[src/rtl/spi_slave_3wire.sv]
// rtl/spi_slave_3wire.sv - 3-wire SPI target (mode 0) driving an 8-bit register port
// Optional burst address auto-increment: define SPI_SLAVE_ADDR_AUTOINC_EN.
module spi_slave_3wire #(
    parameter int SYNC_STAGES = 2,
    parameter int ADDR_W      = 7,
    parameter int DATA_W      = 8
) (
    input  logic              wb_clk_i,
    input  logic              wb_rst_i,
    input  logic              sck_i,
    input  logic              cs_n_i,
    input  logic              sdio_i,
    output logic              sdio_o,
    output logic              sdio_oe_o,
    output logic [ADDR_W-1:0] reg_addr_o,
    output logic [DATA_W-1:0] reg_wdata_o,
    output logic              reg_we_o,
    output logic              reg_re_o,
    input  logic [DATA_W-1:0] reg_rdata_i,
    output logic              busy_o
);

    localparam logic [2:0] ST_IDLE  = 3'd0;
    localparam logic [2:0] ST_CMD   = 3'd1;
    localparam logic [2:0] ST_WDATA = 3'd2;
    localparam logic [2:0] ST_RLOAD = 3'd3;
    localparam logic [2:0] ST_RDATA = 3'd4;

    logic [SYNC_STAGES-1:0] sck_sync;
    logic [SYNC_STAGES-1:0] cs_sync;
    logic [SYNC_STAGES-1:0] sdio_sync;
    logic                   sck_prev;
    logic                   cs_prev;
    logic [2:0]             state;
    logic [2:0]             bit_cnt;
    logic [DATA_W-1:0]      rx_shift;
    logic [DATA_W-1:0]      tx_shift;

    logic              sck_s;
    logic              cs_s;
    logic              sdio_s;
    logic              sck_rise;
    logic              sck_fall;
    logic              cs_rise;
    logic              cs_fall;
    logic [DATA_W-1:0] rx_next;

    assign sck_s    = sck_sync[SYNC_STAGES-1];
    assign cs_s     = cs_sync[SYNC_STAGES-1];
    assign sdio_s   = sdio_sync[SYNC_STAGES-1];
    assign sck_rise = sck_s & ~sck_prev;
    assign sck_fall = ~sck_s & sck_prev;
    assign cs_rise  = cs_s & ~cs_prev;
    assign cs_fall  = ~cs_s & cs_prev;
    assign rx_next  = {rx_shift[DATA_W-2:0], sdio_s};

    always_ff @(posedge wb_clk_i) begin
        if (wb_rst_i) begin
            sck_sync    <= '0;
            cs_sync     <= '1;
            sdio_sync   <= '0;
            sck_prev    <= 1'b0;
            cs_prev     <= 1'b1;
            state       <= ST_IDLE;
            bit_cnt     <= 3'd0;
            rx_shift    <= '0;
            tx_shift    <= '0;
            sdio_o      <= 1'b0;
            sdio_oe_o   <= 1'b0;
            reg_addr_o  <= '0;
            reg_wdata_o <= '0;
            reg_we_o    <= 1'b0;
            reg_re_o    <= 1'b0;
            busy_o      <= 1'b0;
        end else begin
            sck_sync  <= {sck_sync[SYNC_STAGES-2:0], sck_i};
            cs_sync   <= {cs_sync[SYNC_STAGES-2:0], cs_n_i};
            sdio_sync <= {sdio_sync[SYNC_STAGES-2:0], sdio_i};
            sck_prev  <= sck_s;
            cs_prev   <= cs_s;
            busy_o    <= ~cs_s;
            reg_we_o  <= 1'b0;
            reg_re_o  <= 1'b0;

`ifdef SPI_SLAVE_ADDR_AUTOINC_EN
            // Advance after the write strobe so the strobe sees the old address.
            if (reg_we_o) begin
                reg_addr_o <= reg_addr_o + ADDR_W'(1);
            end
`endif

            // Deselect beats any sck edge in the same cycle; partial bytes are dropped.
            if (cs_rise) begin
                state     <= ST_IDLE;
                sdio_oe_o <= 1'b0;
                bit_cnt   <= 3'd0;
            end else begin
                case (state)
                    ST_IDLE: begin
                        if (cs_fall) begin
                            state    <= ST_CMD;
                            bit_cnt  <= 3'd0;
                            rx_shift <= '0;
                        end
                    end
                    ST_CMD: begin
                        if (sck_rise) begin
                            rx_shift <= rx_next;
                            bit_cnt  <= bit_cnt + 3'd1;
                            if (bit_cnt == 3'd7) begin
                                reg_addr_o <= rx_next[ADDR_W-1:0];
                                if (rx_next[DATA_W-1]) begin
                                    reg_re_o <= 1'b1;
                                    state    <= ST_RLOAD;
                                end else begin
                                    state <= ST_WDATA;
                                end
                            end
                        end
                    end
                    ST_WDATA: begin
                        if (sck_rise) begin
                            rx_shift <= rx_next;
                            bit_cnt  <= bit_cnt + 3'd1;
                            if (bit_cnt == 3'd7) begin
                                reg_wdata_o <= rx_next;
                                reg_we_o    <= 1'b1;
                            end
                        end
                    end
                    ST_RLOAD: begin
                        // Read data is valid the cycle after the strobe drops.
                        if (!reg_re_o) begin
                            tx_shift <= reg_rdata_i;
                            state    <= ST_RDATA;
                        end
                    end
                    ST_RDATA: begin
                        if (sck_fall) begin
                            sdio_oe_o <= 1'b1;
                            sdio_o    <= tx_shift[DATA_W-1];
                            tx_shift  <= {tx_shift[DATA_W-2:0], 1'b0};
                        end else if (sck_rise) begin
                            bit_cnt <= bit_cnt + 3'd1;
                            if (bit_cnt == 3'd7) begin
`ifdef SPI_SLAVE_ADDR_AUTOINC_EN
                                reg_addr_o <= reg_addr_o + ADDR_W'(1);
`endif
                                reg_re_o <= 1'b1;
                                state    <= ST_RLOAD;
                            end
                        end
                    end
                    default: state <= ST_IDLE;
                endcase
            end
        end
    end

endmodule

[config.mk]
export PLATFORM = ihp-sg13g2
export DESIGN_NAME = spi_slave_3wire
export DESIGN_NICKNAME = d
export VERILOG_FILES = /design/src/rtl/spi_slave_3wire.sv
export SDC_FILE = /design/constraint.sdc
export NUM_CORES = 1
export LEC_CHECK = 0
export ABC_AREA = 1
export ABC_CLOCK_PERIOD_IN_PS = 1000
export BUFFER_PORTS_ARGS = -buffer_cell sg13g2_buf_2
export CAP_MARGIN = 5
export CORE_AREA = 18 18 123 116
export CTS_BUF_LIST = sg13g2_buf_16
export DETAILED_ROUTE_END_ITERATION = 8
export DIE_AREA = 0 0 141 134
export PLACE_DENSITY = 0.67
export REMOVE_ABC_BUFFERS = 1
export SLEW_MARGIN = 20
export SYNTH_ARGS = -nofsm -noshare
export SYNTH_HDL_FRONTEND = slang
export SYNTH_SLANG_ARGS = --single-unit
[constraint.sdc]
create_clock -name wb_clk_i -period 1 [get_ports wb_clk_i]
set_input_delay 0.15 -clock wb_clk_i [delete_from_list [all_inputs] [get_ports wb_clk_i]]
set_output_delay 0.15 -clock wb_clk_i [all_outputs]
set_load 0.02 [all_outputs]
==> results of run 1 <==
layout make-up:
class | instances | area, sq um
fillers | 531 | 3830
flip-flops and latches | 49 | 2410
multi-input cells | 203 | 1900
repair buffers | 91 | 860
clock buffers | 9 | 408
tie cells | 49 | 356
inverters | 16 | 90.7
clock inverters | 7 | 38.1
kinds of logic after synthesis:
logic type	after synthesis	synth area share, %
compound gates	47	9.96
simple gates	156	29.7
flops	49	56.1
other cells	1	0.170
buf+inv	25	4.07
repair_timing:
action | in CTS | in global routing
resized for setup | 7 | 58
endpoints found under the setup margin | 20 | 38
setup buffers | 4 | 16
pin swaps | 3 | 33
synth_stat cells (all sizes together):
| library cell | n |
|---|---|
| tiehi | 1 |
| nor2b | 16 |
| nand2b | 5 |
| nor2 | 37 |
| nor3 | 5 |
| o21ai | 1 |
| nand4 | 2 |
| buf | 9 |
| nand3 | 18 |
| dfrbpq | 49 |
| nand2 | 73 |
| inv | 16 |
| a21oi | 46 |
power breakdown:
part | switching (uW) | total [uW] | internal, uW
Combinational | 669 | 1220 | 553
Clock | 604 | 1930 | 1330
Sequential | 102 | 2980 | 2880
Total | 1370 | 6140 | 4760
critical path, delay by kind of cell (launching register included):
family / cells / cell delay, ns
and+or+nand+nor: 6 / 0.46
buffers and inverters: 3 / 0.27
DFF: 1 / 0.19
worst max-delay path by stage:
stage          cells past startpoint  slack (ns)     endpoint
6_report                           9       -0.05     state[0]
5_1_grt                            9       -0.12     state[0]
4_1_cts                            9      -0.004  tx_shift[1]
3_5_place_dp                       8       -0.04     state[2]
3_3_place_gp                       8       -0.04     state[0]
2_1_floorplan                      7       -0.12  rx_shift[0]
per-layer routing:
| layer | GRT usage [%] | part of all wire [%] | vias up |
|---|---|---|---|
| Metal4 | 0 | 2.3 | 2 |
| Metal5 | 0 | 0.065 | - |
| Metal1 | - | - | 1178 |
| Metal3 | 9.29 | 42 | 37 |
| Metal2 | 13.4 | 56 | 884 |
per-stage QoR:
step	total power, uW	setup TNS (ns)	instance area, sq um
after floorplan	3630	-0.918	4550
after global placement	3980	-0.0636	5180
after detailed placement	3990	-0.203	5180
after CTS	5970	-0.00377	5680
after global routing	6410	-2.80	6060
final	6140	-0.182	6060
state kept, by name, indices dropped and copies added, names as in the netlist, 2 cells and up:
name,count
cs_sync,2
sdio_sync,2
state,3
sck_sync,2
reg_addr_o,7
reg_wdata_o,8
bit_cnt,3
rx_shift,7
tx_shift,8
==> PnR_summary.wiki, run 1 <==
{| class="wikitable"
! Metric !! Value
|-
| Post-layout min period || 1.05 ns
|-
| Global-route wire length before repair || ~12 mm
|-
| Residual DRC count || 0
|-
| TritonCTS buffer count || 9
|-
| Net count, final || approximately 430
|-
| Count of mapped cells out of synthesis || approximately 280
|-
| CORE AREA || between 9000 and 10000 sq um
|-
| Status || finished with violations
|-
| Routability cong. || between 0.4 and 0.5
|-
| Clock root buffer || sg13g2_buf_16
|-
| Chip Height || 134 um
|-
| End of the worst register-to-register path || state[0]
|-
| Average routed wire per standard cell || between 15 and 20 um
|-
| Htree depth || 3
|-
| Worst-case clock skew || between 0.002 and 0.0025 ns
|-
| Horizontal die dimension || ~140 um
|-
| Critical path startpoint || state[2]
|-
| Power density normalized to cell area || between 1000 and 1500 nW/um^2
|-
| Max-fanout violation count || 0
|-
| Half-perimeter wire length of the detailed placement result || approximately 5.5 mm
|-
| Cell taking the most area after synthesis || sg13g2_dfrbpq_1
|-
| Pin count of the biggest net entering global routing || 9
|-
| Starting density of the core || 43.3%
|-
| Die outline area || around 19000 sq um
|-
| Setup violations, final || 14
|-
| Count of different cell masters after synthesis || 20
|-
| Number of hold violations in the final report || 0
|-
| # Taps || 0
|-
| Max capacitance violation total || 0
|-
| First-pass DRT Iterations || 4
|-
| Min-Delay Endpoint || sdio_sync[0]
|-
| Clock-pin slew on the worst setup and hold paths || ~0.020 ns
|-
| Kind of capture point of the worst setup path || flop
|-
| Slowest Stage Delay on Critical Path || about 0.19 ns
|-
| FF-to-FF Start || state[2]
|-
| Top post-synthesis cells by area || sg13g2_dfrbpq_1 (56%), sg13g2_nand2_1 (12%), sg13g2_a21oi_1 (9.7%)
|-
| Crit-path max FO || 7
|-
| Fmax || between 0.9 and 1 GHz
|-
| Total gr overflow || 0
|-
| Avg Cell Area, Syn || around 15 sq um
|-
| Aggregate routed wire length || 7.66 mm
|-
| Fin. max-slew vios || 0
|-
| Post-DR vias/cell || around 5.0
|-
| Critical path launch point type || flop
|-
| Hold path startpoint || sdio_i
|-
| Hold path depth || 2
|-
| Flip-flop and latch count after synthesis || a little under 50
|-
| Number of port buffers || 32
|-
| Worst hold-check path type || in -> reg
|-
| Worst hold-check slack || around 0.14 ns
|-
| Antenna violations before repair || 0
|-
| Layout Area Growth over Synthesis || 41.6%
|-
| Number of global-route vias before repair || approximately 2100
|-
| Reg2reg setup slack || -0.05 ns
|-
| Worst skew pair latency || about 0.16 ns
|-
| Metal3 wire length || 3.20 mm
|-
| Core utilization of the finished layout || approximately three fifths
|-
| Dominant cell type by count on the critical path || sg13g2_nand2_1
|-
| Synth warnings || 1
|-
| Fraction of layout cells with a size suffix above 1 || approximately 30%
|-
| Worst Max-Slew Pin Slew || about 0.27 ns
|-
| Antenna diode count || 0
|-
| Most frequent cells in the layout || sg13g2_tiehi (49), sg13g2_dfrbpq_1 (45), sg13g2_nand2_1 (42)
|-
| Sequential-to-total area share from yosys stat || 56.1%
|-
| Non-Filler Instances || between 400 and 500
|-
| Total global routing track utilization || around 5.6%
|-
| Post-synthesis instance area || between 4000 and 5000 sq um
|-
| Metal2 WL || around 4.3 mm
|-
| Maximum VDD drop || 0.0179 V
|-
| Failing checks || setup timing
|-
| Post-route worst setup slack || -0.0452 ns
|-
| Placement row count || 25
|-
| Arrival @ worst endpoint || ~1.1 ns
|-
| DP Worst Slack || -0.0409 ns
|-
| Endpoint required time on the critical path || between 1 and 1.5 ns
|-
| List of cells traversed by the critical path || inv_2 > nand3_1 > buf_4 > buf_2 > nand2_1 > nor2_2 > nand2_2 > nand2_1 > nor2b_1
|-
| RSZ-0062 raised after global routing || yes
|-
| Number of placed cells counting well taps || between 300 and 400
|-
| Number of buffers on the longest clock path || 2
|-
| Final clock period utilization by the worst path || 105%
|-
| Hold buffers post-CTS || 0
|-
| Area share of the largest cell type after synthesis || ~56%
|-
| Via count || approximately 2100
|-
| Leakage power || 0.273 uW
|-
| Category of the most critical setup path || reg -> reg
|-
| TritonCTS clock tree || done
|-
| Drt initial violations || about 110
|-
| Depth of the worst register-to-register path || 9
|-
| Remaining max-slew budget at the tightest pin || between 80% and 90%
|-
| Number of sinks driven by the clock tree || 49
|-
| Top-level I/O count || 33
|-
| Wire length on Metal4 || ~180 um
|-
| Post-route antenna net violation count || 0
|-
| Most frequent standard cell in the layout excluding fill and tap cells || sg13g2_tiehi
|-
| Standard cell with the maximum stage delay on the critical path || sg13g2_dfrbpq_1
|}
No activity file was read; power rests on OpenSTA's default activity.
==> run 2, diff against run 1 <==
SKIP_LAST_GASP = 1   (was default)
==> run 2 against run 1 <==
Net effect:
- the flow still finishes with violations (setup timing)
- critical endpoint unchanged
- final area is the same
- largest power group unchanged
- core utilization is the same
- fmax is the same
- total power is essentially flat
- cell count is the same
- clock skew is essentially flat
- sequential share of layout area is the same
==> PnR_summary.wiki, run 2 (same netlist as run 1, synthesis figures left out) <==
{| class="wikitable"
! Metric !! Value
|-
| Horizontal die dimension || ~140 um
|-
| Worst hold-check path type || in -> reg
|-
| Post-route worst setup slack || -0.0452 ns
|-
| Endpoint required time on the critical path || 1.04 ns
|-
| Crit-path max FO || 7
|-
| Clock Power Share || between 30% and 40%
|-
| Chip Height || 134 um
|-
| Cell-internal power || 4760 uW
|-
| Slowest Stage Delay on Critical Path || 0.19 ns
|-
| Fraction of layout cells with a size suffix above 1 || 29.7%
|-
| Buf/Inv on CP || 3
|-
| Starting density of the core || between 40% and 50%
|-
| Most frequent standard cell in the layout excluding fill and tap cells || sg13g2_tiehi
|-
| Htree depth || 3
|-
| Routability cong. || roughly 0.47
|-
| Via count || about 2100
|-
| Residual DRC count || 0
|-
| Wire length on Metal4 || between 150 and 200 um
|-
| Net count, final || between 400 and 500
|-
| TritonCTS buffer count || 9
|-
| Aggregate routed wire length || 7.67 mm
|-
| Kind of capture point of the worst setup path || flop
|-
| First-pass DRT Iterations || 4
|-
| Top-level I/O count || 33
|-
| Dominant cell type by count on the critical path || sg13g2_nand2_1
|-
| Status || finished with violations
|-
| Average routed wire per standard cell || roughly 18 um
|-
| Switching component of the power || approximately 1400 uW
|-
| Metal2 WL || 4.29 mm
|-
| Worst skew pair latency || between 0.15 and 0.2 ns
|-
| Part of the total power dissipated in sequential elements || about half
|-
| Remaining max-slew budget at the tightest pin || between 80 and 90%
|-
| Placement row count || 25
|-
| Setup violations, final || 14
|-
| Total area of sequential cells || between 2000 and 2500 sq um
|-
| Power density normalized to cell area || 1010 nW/um^2
|-
| Clock-pin slew on the worst setup and hold paths || 0.02 ns
|-
| Pin count of the biggest net entering global routing || 9
|-
| Filler cell count || roughly 530
|-
| Leakage power || 0.273 uW
|-
| Fmax || between 0.9 and 1 GHz
|-
| Antenna diode count || 0
|-
| Number of buffers on the longest clock path || 2
|-
| Post-DR vias/cell || roughly 5.0
|-
| Global-route wire length before repair || approximately 12 mm
|-
| Category of the most critical setup path || reg -> reg
|-
| Most frequent cells in the layout || sg13g2_tiehi (49), sg13g2_dfrbpq_1 (45), sg13g2_nand2_1 (42)
|-
| Worst-case clock skew || between 0.002 and 0.0025 ns
|-
| Number of hold violations in the final report || 0
|-
| Clock root buffer || sg13g2_buf_16
|-
| Maximum VDD drop || 0.0179 V
|-
| Number of port buffers || 32
|-
| Sum of negative setup slack || -0.182 ns
|-
| Top metal layer carrying routed signals || Metal5
|-
| Drt initial violations || approximately 110
|-
| CORE AREA || 9890 sq um
|-
| Power share of the combinational group || 19.9%
|-
| Max capacitance violation total || 0
|-
| Total area of multi-input combinational cells || ~1900 sq um
|-
| Layout Area Growth over Synthesis || 41.6%
|-
| Fin. max-slew vios || 0
|-
| RSZ-0062 raised after global routing || yes
|-
| Registers with the highest flip-flop counts || reg_wdata_o (8), tx_shift (8)
|-
| Antenna violations before repair || 0
|-
| Critical path launch point type || flop
|-
| # Taps || 0
|-
| Post-layout min period || 1.05 ns
|-
| Half-perimeter wire length of the detailed placement result || between 5 and 6 mm
|-
| Standard cell with the maximum stage delay on the critical path || sg13g2_dfrbpq_1
|-
| Number of global-route vias before repair || around 2100
|-
| Die outline area || between 15000 and 20000 sq um
|-
| Total gr overflow || 0
|-
| Power consumption || approximately 6100 uW
|-
| Fraction of power spent switching nets || ~22%
|-
| Failing checks || setup timing
|-
| Final clock period utilization by the worst path || 105%
|-
| Worst Max-Slew Pin Slew || 0.273 ns
|-
| Number of sinks driven by the clock tree || 49
|-
| TritonCTS clock tree || done
|-
| Post-route antenna net violation count || 0
|-
| Arrival @ worst endpoint || ~1.1 ns
|-
| Total global routing track utilization || under 10%
|-
| List of cells traversed by the critical path || inv_2 > nand3_1 > buf_4 > buf_2 > nand2_1 > nor2_2 > nand2_2 > nand2_1 > nor2b_1
|-
| Max-fanout violation count || 0
|-
| Kind of cell adding the most delay to the critical path || simple AND/OR/NAND/NOR gates
|-
| Metal3 wire length || 3.19 mm
|}
-- run 2: timing repair --
action | 4_1_cts | 5_1_grt
gates resized for setup | 7 | 58
cloned | 0 | 0
pin swaps | 3 | 32
endpoints found under the setup margin | 20 | 38
setup buffers | 4 | 16
hold buffers | 0 | 0
-- run 2: cell type report --
type,count,area share [%]
clock buffer,9,6.74
clock inverter,7,0.629
inverter,16,1.50
multi-input combinational,203,31.3
sequential,49,39.7
tie,49,5.87
timing repair buffer,91,14.2
-- run 2: stage by stage --
stage | cell area (sq um) | setup WS [ns] | hold WS (ns) | instances | util, %
after floorplan | 4550 | -0.122 | 0.203 | 317 | -
after global placement | 5180 | -0.0375 | 0.249 | 388 | 52.4
after global routing | 6060 | -0.123 | 0.128 | 424 | 61.3
after detailed placement | 5180 | -0.0409 | 0.248 | 388 | 52.4
after CTS | 5680 | -0.00377 | 0.122 | 408 | 57.4
final | 6060 | -0.0452 | 0.138 | 424 | 61.3
-- run 2: per-layer routing --
metal	GRT usage, %	vias to the layer above
Metal5	0	-
Metal4	0	2
Metal3	9.29	37
Metal2	13.4	884
Metal1	-	1178
-- run 2: path summary, 6_finish.rpt --
kind | end | slack, ns | start | cells after the start
worst min register to register | sck_sync[1] | 0.26 | sck_sync[0] | 1
worst max-delay path | state[0] | -0.05 | state[2] | 9
worst max register to register | state[0] | -0.05 | state[2] | 9
worst min-delay path | sdio_sync[0] | 0.14 | sdio_i | 2
-- run 2: power groups by stage --
stage / clock [uW] / combinational, uW / sequential, uW
2_1_floorplan: 0 / 664 / 2970
3_3_place_gp: 0 / 994 / 2990
3_5_place_dp: 0 / 999 / 2990
4_1_cts: 1960 / 1040 / 2970
5_1_grt: 2050 / 1370 / 3000
6_report: 1930 / 1220 / 2980
==> run 3, diff against run 2 <==
ABC_CLOCK_PERIOD_IN_PS = 1100   (was 1000)
PLACE_DENSITY = 0.64   (was 0.67)
SKIP_CTS_REPAIR_TIMING = 1   (was default)
clock period = 1.1 ns   (was 1 ns; I/O delays follow)
==> run 3 against run 2 <==
Net effect:
- the flow now finishes without violations
- register-to-register slack improved by 0.10 ns
- core utilization decreased by 3.6 points
- die area did not move
- critical endpoint is now reg_re_o
- worst setup slack better by 0.10 ns
==> PnR_summary.wiki, run 3 (same netlist as run 1, synthesis figures left out) <==
{| class="wikitable"
! Metric !! Value
|-
| # Taps || 0
|-
| Fraction of layout cells with a size suffix above 1 || about 21%
|-
| Fin. max-slew vios || 0
|-
| Die outline area || 18900 sq um
|-
| RSZ-0062 raised after global routing || yes
|-
| Number of hold violations in the final report || 0
|-
| Max capacitance violation total || 0
|-
| Placement row count || 25
|-
| Number of port buffers || 32
|-
| Post-layout min period || between 1 and 1.5 ns
|-
| Worst hold-check path type || in -> reg
|-
| Layout Area Growth over Synthesis || 33.2%
|-
| Most frequent cells in the layout || sg13g2_nand2_1 (64), sg13g2_tiehi (49), sg13g2_a21oi_1 (44)
|-
| Power consumption || approximately 5500 uW
|-
| Filler cell count || 569
|-
| Number of sinks driven by the clock tree || 49
|-
| Fmax || approximately 0.96 GHz
|-
| Via count || a little over 2000
|-
| TritonCTS buffer count || 9
|-
| TritonCTS clock tree || done
|-
| Total gr overflow || 0
|-
| Clock-pin slew on the worst setup and hold paths || 0.02 ns
|-
| Starting density of the core || about 43%
|-
| Arrival @ worst endpoint || ~1.1 ns
|-
| Sum of negative setup slack || 0 ns
|-
| Post-route antenna net violation count || 0
|-
| Clock root buffer || sg13g2_buf_16
|-
| Top-level I/O count || 33
|-
| Number of buffers on the longest clock path || 2
|-
| Average routed wire per standard cell || about 18 um
|-
| Maximum VDD drop || 0.0101 V
|-
| Reg2reg setup slack || between 0.05 and 0.06 ns
|-
| Critical path launch point type || flop
|-
| Setup violations, final || 0
|-
| List of cells traversed by the critical path || nand2_2 > inv_2 > nand4_1 > buf_2 > nor2_2 > buf_1 > nand2_1 > a21oi_1
|-
| Final clock period utilization by the worst path || 94.9%
|-
| First-pass DRT Iterations || 4
|-
| Endpoint required time on the critical path || around 1.1 ns
|-
| Hold path depth || 2
|-
| Horizontal die dimension || between 100 and 150 um
|-
| Worst skew pair latency || 0.16 ns
|-
| Global-route wire length before repair || around 12 mm
|-
| Chip Height || roughly 130 um
|-
| CORE AREA || 9890 sq um
|-
| Max-fanout violation count || 0
|-
| Most frequent standard cell in the layout excluding fill and tap cells || sg13g2_nand2_1
|-
| Worst Max-Slew Pin Slew || slightly below 0.3 ns
|-
| Htree depth || 3
|-
| Remaining max-slew budget at the tightest pin || between 80% and 90%
|-
| Placed inst area || between 5000 and 6000 sq um
|-
| Registers with the highest flip-flop counts || reg_wdata_o (8), tx_shift (8)
|-
| Leakage power || between 0.2 and 0.3 uW
|-
| Antenna diode count || 0
|-
| Total global routing track utilization || approximately 5.6%
|-
| Standard cell with the maximum stage delay on the critical path || sg13g2_dfrbpq_2
|-
| Antenna violations before repair || 0
|-
| Worst-case clock skew || between 0.001 and 0.0015 ns
|-
| Power density normalized to cell area || between 900 and 1000 nW/um^2
|-
| Post-DR vias/cell || about 5.1
|-
| Number of global-route vias before repair || about 2000
|-
| Status || complete, no violations
|-
| Net count, final || 413
|-
| Aggregate routed wire length || roughly 7.5 mm
|-
| Drt initial violations || 135
|-
| Residual DRC count || 0
|-
| Pin count of the biggest net entering global routing || 9
|-
| Depth of the worst register-to-register path || 8
|-
| Crit-path max FO || 4
|-
| Total non-filler cell area in the finished layout || ~5700 sq um
|-
| Slowest Stage Delay on Critical Path || about 0.19 ns
|-
| Kind of capture point of the worst setup path || flop
|-
| Half-perimeter wire length of the detailed placement result || about 5.5 mm
|-
| Category of the most critical setup path || reg -> reg
|-
| Routability cong. || about 0.46
|}
[run 3: cell types whose count changed in the layout (fill, tap and decap cells not counted), moves of 3 or more]
cell,change
sg13g2_a21oi_1,+11
sg13g2_a21oi_2,-11
sg13g2_buf_1,-14
sg13g2_buf_4,-3
sg13g2_buf_8,-4
sg13g2_nand2_1,+22
sg13g2_nand2_2,-22
sg13g2_nor2b_1,+5
sg13g2_nor2b_2,-5
[run 3: final timing paths]
path | from | endpoint
min | sck_i | sck_sync[0]
min reg2reg | sdio_sync[0] | sdio_sync[1]
max reg2reg | bit_cnt[1] | reg_re_o
max | bit_cnt[1] | reg_re_o
[run 3: layout make-up]
| class | count | area (sq um) | share of cell area (%) |
|---|---|---|---|
| Tie cell | 49 | 356 | 6.24 |
| Clock inverter | 7 | 38.1 | 0.668 |
| Multi-Input combinational cell | 203 | 1750 | 30.7 |
| Sequential cell | 49 | 2410 | 42.3 |
| Timing Repair Buffer | 72 | 639 | 11.2 |
| Inverter | 16 | 96.2 | 1.69 |
| Clock buffer | 9 | 408 | 7.16 |
[run 3: power by group]
part	total [uW]	internal (uW)	switching [uW]
combinational	1000	412	591
sequential	2720	2620	94.9
clock	1750	1210	543
total	5470	4240	1230
[run 3: worst max-delay path: cells and delay by family (launching register included)]
family	cells	cell delay (ns)
buf+inv	3	0.26
flops	1	0.19
compound gates	1	0.11
simple gates	4	0.35
[run 3: layer usage]
| layer | up-vias | global-route usage [%] | part of all wire, % | wire [um] |
|---|---|---|---|---|
| Metal3 | 30 | 9.67 | 44 | 3330 |
| Metal5 | - | 0 | 0 | 0 |
| Metal4 | 0 | 0.124 | 2.5 | 189 |
| Metal2 | 901 | 12.8 | 53 | 3970 |
| Metal1 | 1140 | - | - | - |
[run 3: stage by stage]
stage	hold slack, ns	setup WS [ns]	cells	utilization (%)
3_5_place_dp	0.249	-0.0268	372	50.8
5_1_grt	0.133	-0.0203	405	57.7
6_report	0.152	0.0562	405	57.7
4_1_cts	0.137	-0.0308	388	55.3
3_3_place_gp	0.248	-0.00590	372	50.8
2_1_floorplan	0.218	-0.0216	317	-
